===== src/rtl/conv_pkg.sv =====
// Shared constants, tap indices and FSM encoding for the layer-0 window generator.
package conv_pkg;

   localparam int DATA_W = 20;
   localparam int IMG_W  = 64;
   localparam int ADDR_W = 12;

   // Coordinate width inside the image, plus one bit so the scan can reach IMG_W.
   localparam int CRD_W = $clog2(IMG_W);
   localparam int POS_W = CRD_W + 1;
   localparam int NTAPS = 9;

   localparam int TAP_NW = 0;
   localparam int TAP_N  = 1;
   localparam int TAP_NE = 2;
   localparam int TAP_W  = 3;
   localparam int TAP_C  = 4;
   localparam int TAP_E  = 5;
   localparam int TAP_SW = 6;
   localparam int TAP_S  = 7;
   localparam int TAP_SE = 8;

   typedef enum logic [2:0] {
      IDLE,
      FETCH,
      CAPTURE,
      EMIT,
      DONE
   } state_t;

endpackage


===== src/rtl/conv_line_buf.sv =====
// Two-row line buffer: one shared index, rows cascade lb0 -> lb1 on each write.
module conv_line_buf
   import conv_pkg::*;
#(
   parameter int W     = DATA_W,
   parameter int DEPTH = IMG_W
) (
   input  logic                     clk,
   input  logic                     we_i,
   input  logic [$clog2(DEPTH)-1:0] idx_i,
   input  logic [W-1:0]             wdata_i,
   output logic [W-1:0]             rd0_o,
   output logic [W-1:0]             rd1_o
);

   logic [W-1:0] lb0_q [DEPTH];
   logic [W-1:0] lb1_q [DEPTH];

   // Reads return the pre-write contents, so the caller sees rows r-1 and r-2.
   assign rd0_o = lb0_q[idx_i];
   assign rd1_o = lb1_q[idx_i];

   always_ff @(posedge clk) begin
      if (we_i) begin
         lb1_q[idx_i] <= lb0_q[idx_i];
         lb0_q[idx_i] <= wdata_i;
      end
   end

endmodule


===== src/rtl/conv_window_gen.sv =====
// Raster-scan 3x3 zero-padded window generator feeding the layer-0 convolver.
// Optional WINGEN_PAD_MASK_EN adds win_pad_mask (one bit per tap lying outside the image).
module conv_window_gen
   import conv_pkg::*;
(
   input  logic                    clk,
   input  logic                    reset,
   input  logic                    start,
   output logic                    busy,
   output logic                    done,
   output logic [ADDR_W-1:0]       iaddr,
   output logic                    ird,
   input  logic [DATA_W-1:0]       idata,
   output logic                    win_valid,
   input  logic                    win_ready,
   output logic [NTAPS*DATA_W-1:0] win_data,
   output logic [CRD_W-1:0]        win_row,
   output logic [CRD_W-1:0]        win_col,
   output logic                    win_last
`ifdef WINGEN_PAD_MASK_EN
  ,output logic [8:0]              win_pad_mask
`endif
);

   localparam logic [POS_W-1:0] IMG_END = POS_W'(IMG_W);

   state_t                        state_q, state_d;
   logic [POS_W-1:0]              pr_q, pr_d, pc_q, pc_d, pr_nx, pc_nx;
   logic [NTAPS-1:0][DATA_W-1:0]  win_q, win_d, win_base;
   logic [CRD_W-1:0]              row_q, row_d, col_q, col_d;
   logic                          last_q, last_d;
   logic [2:0][DATA_W-1:0]        new_col;
   logic [DATA_W-1:0]             lb0_rd, lb1_rd, pix_new;
   logic                          pr_in, pc_in, in_img, lb_we, to_emit;

   assign pr_in   = pr_q < IMG_END;
   assign pc_in   = pc_q < IMG_END;
   assign in_img  = pr_in && pc_in;
   assign to_emit = (pr_q != '0) && (pc_q != '0);
   assign pix_new = in_img ? idata : '0;
   assign lb_we   = (state_q == CAPTURE) && pc_in;

   conv_line_buf #(.W(DATA_W), .DEPTH(IMG_W)) u_lb (
      .clk     (clk),
      .we_i    (lb_we),
      .idx_i   (pc_q[CRD_W-1:0]),
      .wdata_i (pix_new),
      .rd0_o   (lb0_rd),
      .rd1_o   (lb1_rd)
   );

   // Top padding falls out of the row gating; right/bottom padding out of pc/pr == IMG_W.
   assign new_col[0] = (pc_in && pr_q >= POS_W'(2)) ? lb1_rd : '0;
   assign new_col[1] = (pc_in && pr_q != '0)        ? lb0_rd : '0;
   assign new_col[2] = pix_new;
   assign win_base   = (pc_q == '0) ? '0 : win_q;

   always_comb begin
      pc_nx = pc_q + POS_W'(1);
      pr_nx = pr_q;
      if (pc_q == IMG_END) begin
         pc_nx = '0;
         pr_nx = pr_q + POS_W'(1);
      end
   end

   always_comb begin
      state_d = state_q;
      pr_d    = pr_q;
      pc_d    = pc_q;
      win_d   = win_q;
      row_d   = row_q;
      col_d   = col_q;
      last_d  = last_q;
      unique case (state_q)
         IDLE: begin
            if (start) begin
               state_d = FETCH;
               pr_d    = '0;
               pc_d    = '0;
            end
         end
         FETCH: state_d = CAPTURE;
         CAPTURE: begin
            win_d[TAP_NW] = win_base[TAP_N];
            win_d[TAP_N]  = win_base[TAP_NE];
            win_d[TAP_NE] = new_col[0];
            win_d[TAP_W]  = win_base[TAP_C];
            win_d[TAP_C]  = win_base[TAP_E];
            win_d[TAP_E]  = new_col[1];
            win_d[TAP_SW] = win_base[TAP_S];
            win_d[TAP_S]  = win_base[TAP_SE];
            win_d[TAP_SE] = new_col[2];
            if (to_emit) begin
               state_d = EMIT;
               row_d   = CRD_W'(pr_q - POS_W'(1));
               col_d   = CRD_W'(pc_q - POS_W'(1));
               last_d  = (pr_q == IMG_END) && (pc_q == IMG_END);
            end else begin
               state_d = FETCH;
               pr_d    = pr_nx;
               pc_d    = pc_nx;
            end
         end
         EMIT: begin
            if (win_ready) begin
               last_d = 1'b0;
               if (last_q) begin
                  state_d = DONE;
               end else begin
                  state_d = FETCH;
                  pr_d    = pr_nx;
                  pc_d    = pc_nx;
               end
            end
         end
         DONE:    state_d = IDLE;
         default: state_d = IDLE;
      endcase
   end

   always_ff @(posedge clk or posedge reset) begin
      if (reset) begin
         state_q <= IDLE;
         pr_q    <= '0;
         pc_q    <= '0;
         win_q   <= '0;
         row_q   <= '0;
         col_q   <= '0;
         last_q  <= 1'b0;
      end else begin
         state_q <= state_d;
         pr_q    <= pr_d;
         pc_q    <= pc_d;
         win_q   <= win_d;
         row_q   <= row_d;
         col_q   <= col_d;
         last_q  <= last_d;
      end
   end

   // Row-major address reduces to a concatenation because IMG_W is a power of two.
   assign ird       = (state_q == FETCH) && in_img;
   assign iaddr     = ird ? ADDR_W'({pr_q[CRD_W-1:0], pc_q[CRD_W-1:0]}) : '0;
   assign busy      = (state_q != IDLE);
   assign done      = (state_q == DONE);
   assign win_valid = (state_q == EMIT);
   assign win_data  = win_q;
   assign win_row   = row_q;
   assign win_col   = col_q;
   assign win_last  = last_q;

`ifdef WINGEN_PAD_MASK_EN
   logic [8:0] mask_q, mask_d;
   logic [2:0] row_out, col_out;

   // Index 0 is the top row / left column of the window about to be emitted.
   assign row_out = {pr_q == IMG_END, 1'b0, pr_q == POS_W'(1)};
   assign col_out = {pc_q == IMG_END, 1'b0, pc_q == POS_W'(1)};

   always_comb begin
      mask_d = mask_q;
      if (state_q == CAPTURE && to_emit) begin
         for (int r = 0; r < 3; r++) begin
            for (int c = 0; c < 3; c++) begin
               mask_d[3*r+c] = row_out[r] | col_out[c];
            end
         end
      end
   end

   always_ff @(posedge clk or posedge reset) begin
      if (reset) mask_q <= '0;
      else       mask_q <= mask_d;
   end

   assign win_pad_mask = mask_q;
`endif

endmodule


===== config.mk =====
export PLATFORM = ihp-sg13g2
export DESIGN_NAME = conv_window_gen
export DESIGN_NICKNAME = d
export VERILOG_FILES = /design/src/rtl/conv_pkg.sv /design/src/rtl/conv_line_buf.sv /design/src/rtl/conv_window_gen.sv
export SDC_FILE = /design/constraint.sdc
export NUM_CORES = 2
export LEC_CHECK = 0
export BUFFER_PORTS_ARGS = -buffer_cell sg13g2_buf_2
export CAP_MARGIN = 20
export CORE_MARGIN = 17
export CORE_UTILIZATION = 40
export DETAILED_ROUTE_END_ITERATION = 8
export GPL_ROUTABILITY_DRIVEN = 0
export SYNTH_ARGS = -nofsm -noshare
export SYNTH_HDL_FRONTEND = slang
export SYNTH_SLANG_ARGS = --single-unit

===== constraint.sdc =====
create_clock -name clk -period 4.35 [get_ports clk]
set_input_delay 0.435 -clock clk [delete_from_list [all_inputs] [get_ports clk]]
set_output_delay 0.435 -clock clk [all_outputs]
set_load 0.03 [all_outputs]

After elaboration in Yosys (flattened, before gate mapping). Memories as Yosys holds them, arrays and structs flattened. Cells that the tools add are included. W data, S select, Z words.

Bits of input ports: 24. Register bits after elaboration: 210. Output and inout bits: 209. Logic and storage cells: 79. Memories: 2. RAM bits: 2560.

$add $sub $neg: 4. Magnitude comparators: 3. Eq/ne operators: 11. Reduce and logical (&&, ||, !) cells: 18. Muxes and demuxes: 26.

Memories: u_lb.lb0_q (words 64, bits a word 20, rd ports 1, clocked after memory_dff 0, write ports 1, RTL line conv_line_buf.sv:16) `logic [W-1:0] lb0_q [DEPTH];`; u_lb.lb1_q (words 64, bits a word 20, rd ports 1, clocked after memory_dff 0, write ports 1, RTL line conv_line_buf.sv:17) `logic [W-1:0] lb1_q [DEPTH];`.

Operators with widths (number): $mux W180 (1); $mux W7 (9); $mux W20 (3); $pmux W7 S3 (2); $add A7 B1 Y7 const B (2); $eq A7 B7 Y1 const B (2); $lt A7 B7 Y1 const B (2); $reduce_bool A7 Y1 (2); $mux W12 (1); $pmux W3 S4 (1); $sub A6 B1 Y6 const B (2); $mux W3 (3); $ne A2 B2 Y1 const B (4); $ge A7 B2 Y1 const B (1); $logic_and A1 B1 Y1 (7); $logic_not A7 Y1 (1); $eq A3 B2 Y1 const B (2); $reduce_bool A3 Y1 (2); $reduce_and A5 Y1 (1); $mux W1 (4); $reduce_and A2 Y1 (2); $eq A3 B1 Y1 const B (1); $eq A3 B3 Y1 const B (1); $logic_not A3 Y1 (1); other kinds (5) (5).

Longest topological paths before layout.
Word-level depth: 5. Gate-level depth with buffers: 14. Mapped depth without buffers: 6.

Hierarchy. A second synthesis with hierarchy kept.

Cells, all modules: 10827. Area, all modules: 238709.6 µm².

Modules (own cells, without submodules): conv_line_buf (seq. area each 125411.3 µm², area an instance 222828.8 µm², instances 1, cells an instance 10014); conv_window_gen (seq. area each 10287.6 µm², area an instance 15880.8 µm², instances 1, cells an instance 813).

Worst setup path after synthesis. Ideal clock, no wire load.

Path type: flip-flop to flip-flop. Start: register pc_q[1]. End: memory u_lb.lb1_q[0][12] in the netlist's numbering. Library setup time: 0.122 ns. Data arrival time: 1.461 ns. Slack: 2.768 ns. Period minus slack after synthesis: 1.582 ns. Stages on the path, launching flop included: 12. Buffers on the path: 6. Data required time: 4.228 ns. Path through: dfrbpq_1 > buf_16 > buf_8 > buf_4 > mux4_1 > a22oi_1 > nand4_1 > a221oi_1 > buf_2 > buf_16 > buf_8 > o21ai_1.

Word-level cells in the longest chain between the ends: 4. Elaborated cells on any way between the ends: 5. Those cells by class: 1 x order compare; 2 x mux; 1 x reduce/logical; 1 x memory.

Ends and longest elaborated chain: start: declaration (RTL line conv_window_gen.sv:28) `logic [POS_W-1:0] pr_q, pr_d, pc_q, pc_d, pr_nx, pc_nx;`; start signal: assignment (RTL line conv_window_gen.sv:134) `pc_q <= pc_d;`; $lt A7 B7 Y1 (RTL line conv_window_gen.sv:37) `assign pc_in = pc_q < IMG_END;`; $logic_and A1 B1 Y1 (RTL line conv_window_gen.sv:41) `assign lb_we = (state_q == CAPTURE) && pc_in;`; $mux W1 (RTL line conv_line_buf.sv:24) `if (we_i) begin`; $mux W1 (implied by the code) (RTL line conv_line_buf.sv:25) `lb1_q[idx_i] <= lb0_q[idx_i];`; end: declaration (RTL line conv_line_buf.sv:17).

Parallel ways exist; a longest one is shown, timed or not.

Worst setup path after layout.
Start: register pc_q[5]. End: memory u_lb.lb1_q[6][10] in the netlist's numbering.

The elaborated chain is that of the path after synthesis.

==> summary.txt <==
Worst hold path
  • Worst hold-check path type: input pin to flip-flop

STA
  • Max frequency: 0.254 GHz
  • Setup violations, final: 0
  • Transition time of the tightest slew-check pin: 1.33 ns
  • Setup TNS after final layout: 0 ns
  • Ratio of final minimum period to clock period: 0.905
  • Min cycle time layout: 3.94 ns
  • Hold Vio Cnt, Final: 0
  • Max-slew headroom at the worst pin: 0.469
  • Pins over their fanout limit: 2
  • Final Slew Violations: 0
  • Unrepaired setup endpoints after global routing: false
  • Fin Clk Skew: 0.0261 ns

Route
  • DRT Pass-1 Iters: 5
  • Post-detailed-route wirelength per cell: 42.1 microns
  • Remaining antenna violation count: 0
  • Routed via count divided by cell count: 6.46
  • Drt total wl: 632 mm
  • Initial DRC Count: 7739
  • Total via count in the routed design: 97.0k
  • Number of design rule violations left after detail routing: 0

Yosys
  • Sequential fraction of the synthesis area: 0.570
  • Synthesized area per cell: 21.2 sq um
  • Synthesized cell area: 0.238 sq mm
  • Post-synthesis cell type count: 41
  • Number of warnings reported in the yosys synthesis log: 1
  • Post-Syn Instances: 11.2k
  • Most frequently used flop master after synthesis: dfrbpq_1
  • Register bit total from synthesis: 2770

Floorplan
  • Die ar.: 0.648 sq mm
  • Starting utilization of the core area: 0.402
  • Tap cell count: 0
  • Placement row count: 203
  • Area of the core: 0.592 sq mm
  • Total I/O pin count: 233
  • Die span in x: 805 microns
  • Die H: 805 microns

Pwr
  • Leakage dissipation: 21700 nW
  • Worst supply voltage drop on vdd: 10500 uV
  • Ratio of total power to cell area: 274 mW/mm^2
  • Post-layout total power: 75.0 mW

Setup path
  • Largest fanout of any net on the critical path: 8
  • Start-to-end type of the worst setup path: flip-flop to flip-flop
  • Worst Path Required: 4.69 ns
  • Critical path startpoint category: flip-flop
  • Arrival time worst endpoint: 4.28 ns
  • Cell breakdown of the critical path: buf_1, inv_1, buf_1, nor2_1, buf_2, buf_1, a22oi_1, and2_1, a22oi_1, buf_4, buf_1, buf_1, buf_1, mux2_1
  • Sort of element at the end of the critical path: flip-flop
  • Top cell by count, worst path: buf_1
  • Highest cell delay on the worst timing path: 0.54 ns
  • Largest delay contributor family on the critical path: buffers and inverters
  • Critical path buffer and inverter count: 9
  • Slowest cell on crit path: nor2_1

Clocking
  • Buffers inserted during post-CTS setup optimization: 0
  • CTS Root Cell: buf_16
  • Max H-tree Level: 6
  • CTS sink cnt: 2770
  • CTS max path bufs: 4
  • CTS buffer count: 420
  • Insertion delay to the later sink of the worst-skew pair: 0.47 ns
  • TritonCTS clock tree: done
  • Clock slew at the register clock pins of the worst setup and hold paths: 0.02 ns

Placed design
  • Cell area after placement: 0.253 sq mm
  • Placed insts: 14.6k
  • DP Wirelength: 491 mm
  • Port-buffer cells: 232

Run
  • Count of max-cap constraint violations: 0

Finish
  • Share of post-route cells with drive strength above 1: 0.0642
  • Signed area change from the synthesized netlist to the final layout: 15.0%
  • Post-Layout Cell Count: 15.0k
  • Total Nets Final: 15.0k
  • Cell area after layout: 0.274 sq mm

Global route
  • Number of global-route vias before repair: 94.2k
  • First-pass GRT wire length: 862 mm
  • Total global routing track utilization: 0.120
  • Initial antenna violation count: 23
  • Maximum number of pins on one net before global-route repair: 9
  • Global-route congestion overflow total: 0

Outcome
  • Violated checks: max-fanout violations
  • Result of the run: finished with violations
-- logic make-up after synthesis --
group / after synthesis / synth area share
AOI/OAI and AO/OA: 2715 / 0.107
xor gates and xnor gates: 8 / 0.000488
buffers and inverters: 1365 / 0.0843
DFF: 2770 / 0.570
muxes: 1398 / 0.139
other: 1 / 0.0000305
and+or+nand+nor: 2975 / 0.0985
-- layout by cell type, fill, tap and decap left out, types with 6 or more instances in the layout --
master       n
dfrbpq_1  2770
tiehi     2560
nand2_1   2252
o21ai_1   2225
buf_1     1529
mux2_1    1011
buf_16     458
buf_2      393
mux4_1     387
a22oi_1    330
inv_1      141
nand3_1    140
nor2_1     109
nand2b_1    97
a21oi_1     95
and2_1      65
nand4_1     52
nor2b_1     50
buf_4       49
or2_1       45
a221oi_1    44
and4_1      34
nand2_2     29
nand3b_1    26
a21o_1      20
nor4_1      16
or4_1       13
buf_8       12
nor3_1      11
or3_1       10
and3_1       7
nor4_2       6
xnor2_1      6
-- flip-flops by register name, indices dropped and copies added (netlist names), 3 cells and up --
name and flops:
pr_q 7, u_lb.lb1_q 1280, state_q 3, win_data 180, pc_q 7, u_lb.lb0_q 1280
win_col 6, win_row 6
-- area by class of cell --
| class | count | area, sq um |
|---|---|---|
| Antenna cell | 4 | 21.8 |
| Clock buffer | 458 | 20800 |
| Fill cell | 33341 | 318000 |
| Inverter | 143 | 782 |
| Multi-Input combinational cell | 7096 | 82200 |
| Sequential cell | 2770 | 136000 |
| Tie cell | 2560 | 18600 |
| Timing Repair Buffer | 1984 | 15700 |
-- metrics by stage --
step,worst slack [ns],hold WS [ns],utilization
detailed placement,0.408,0.273,0.428
global placement,0.460,0.269,0.428
floorplan,0.150,0.260,-
global route,0.0951,0.0430,0.463
CTS,0.377,0.0518,0.463
finish,0.412,0.233,0.463
-- synthesized netlist by cell type, types with 2 or more instances --
library cell / count / area [sq um]
a221oi_1: 44 / 639
a21o_1: 20 / 254
nor2_2: 4 / 43.5
nand2_1: 2252 / 16300
nor2_1: 109 / 791
or3_1: 10 / 127
inv_1: 141 / 767
nand2b_1: 97 / 880
nor4_2: 6 / 131
buf_8: 348 / 8210
and2_1: 65 / 590
mux4_1: 387 / 14700
nor2b_1: 50 / 454
a22oi_1: 330 / 3580
o21ai_1: 2225 / 20200
dfrbpq_1: 2770 / 136000
xor2_1: 2 / 29.0
buf_16: 19 / 862
buf_4: 501 / 7270
buf_2: 206 / 1870
nor3_1: 11 / 99.8
buf_1: 148 / 1070
and3_2: 2 / 25.4
mux2_1: 1011 / 18300
nand3b_1: 26 / 330
or2_1: 45 / 408
nor2b_2: 2 / 25.4
and3_1: 7 / 88.9
nand3_1: 140 / 1270
nand2_2: 29 / 316
xnor2_1: 6 / 87.1
nand4_1: 52 / 566
or4_1: 13 / 189
nor4_1: 16 / 174
nor3_2: 4 / 65.3
and4_1: 34 / 494
inv_2: 2 / 14.5
a21oi_1: 95 / 862
-- worst reg2reg max path: cells and delay by family, from the launching register on --
family | cells | stage delay (ns)
simple gates | 2 | 0.71
flops | 1 | 0.23
buf+inv | 9 | 2.16
mux | 1 | 0.14
compound gates | 2 | 0.58
-- routing by layer --
layer / wire, microns / track usage / vias up
Metal5: 2460 / 0.000697 / -
Metal4: 40400 / 0.00819 / 205
Metal3: 298000 / 0.209 / 3639
Metal2: 292000 / 0.268 / 46440
Metal1: - / - / 46690
-- worst paths after layout --
check                                              endpoint                   startpoint  slack, ns  cells after the start
min in group asynchronous          win_data[58]$_DFFE_PP0P_                        reset       0.52                      2
worst max register to register  u_lb.lb1_q[6][10]$_DFFE_PP_          pc_q[5]$_DFFE_PP0P_       0.41                     14
worst min register to register  u_lb.lb0_q[58][0]$_DFFE_PP_  u_lb.lb0_q[58][0]$_DFFE_PP_       0.28                      2
worst max-delay path            u_lb.lb1_q[6][10]$_DFFE_PP_          pc_q[5]$_DFFE_PP0P_       0.41                     14
max in group asynchronous               pc_q[2]$_DFFE_PP0P_                        reset       2.81                      6
worst min-delay path            u_lb.lb0_q[15][4]$_DFFE_PP_                     idata[4]       0.23                      3
-- where the power goes --
group,switching (mW),internal (mW)
Clock,8.03,15.3
Sequential,1.06,36.4
Combinational,8.63,5.61
-- what timing repair did --
| item | CTS | global route |
|---|---|---|
| gates resized for setup | 0 | 0 |
| hold buffers | 1 | 0 |
| hold endpoints to repair | 3 | 0 |
| endpoints found under the setup margin | 0 | 0 |
No activity file was read; power rests on OpenSTA's default activity.
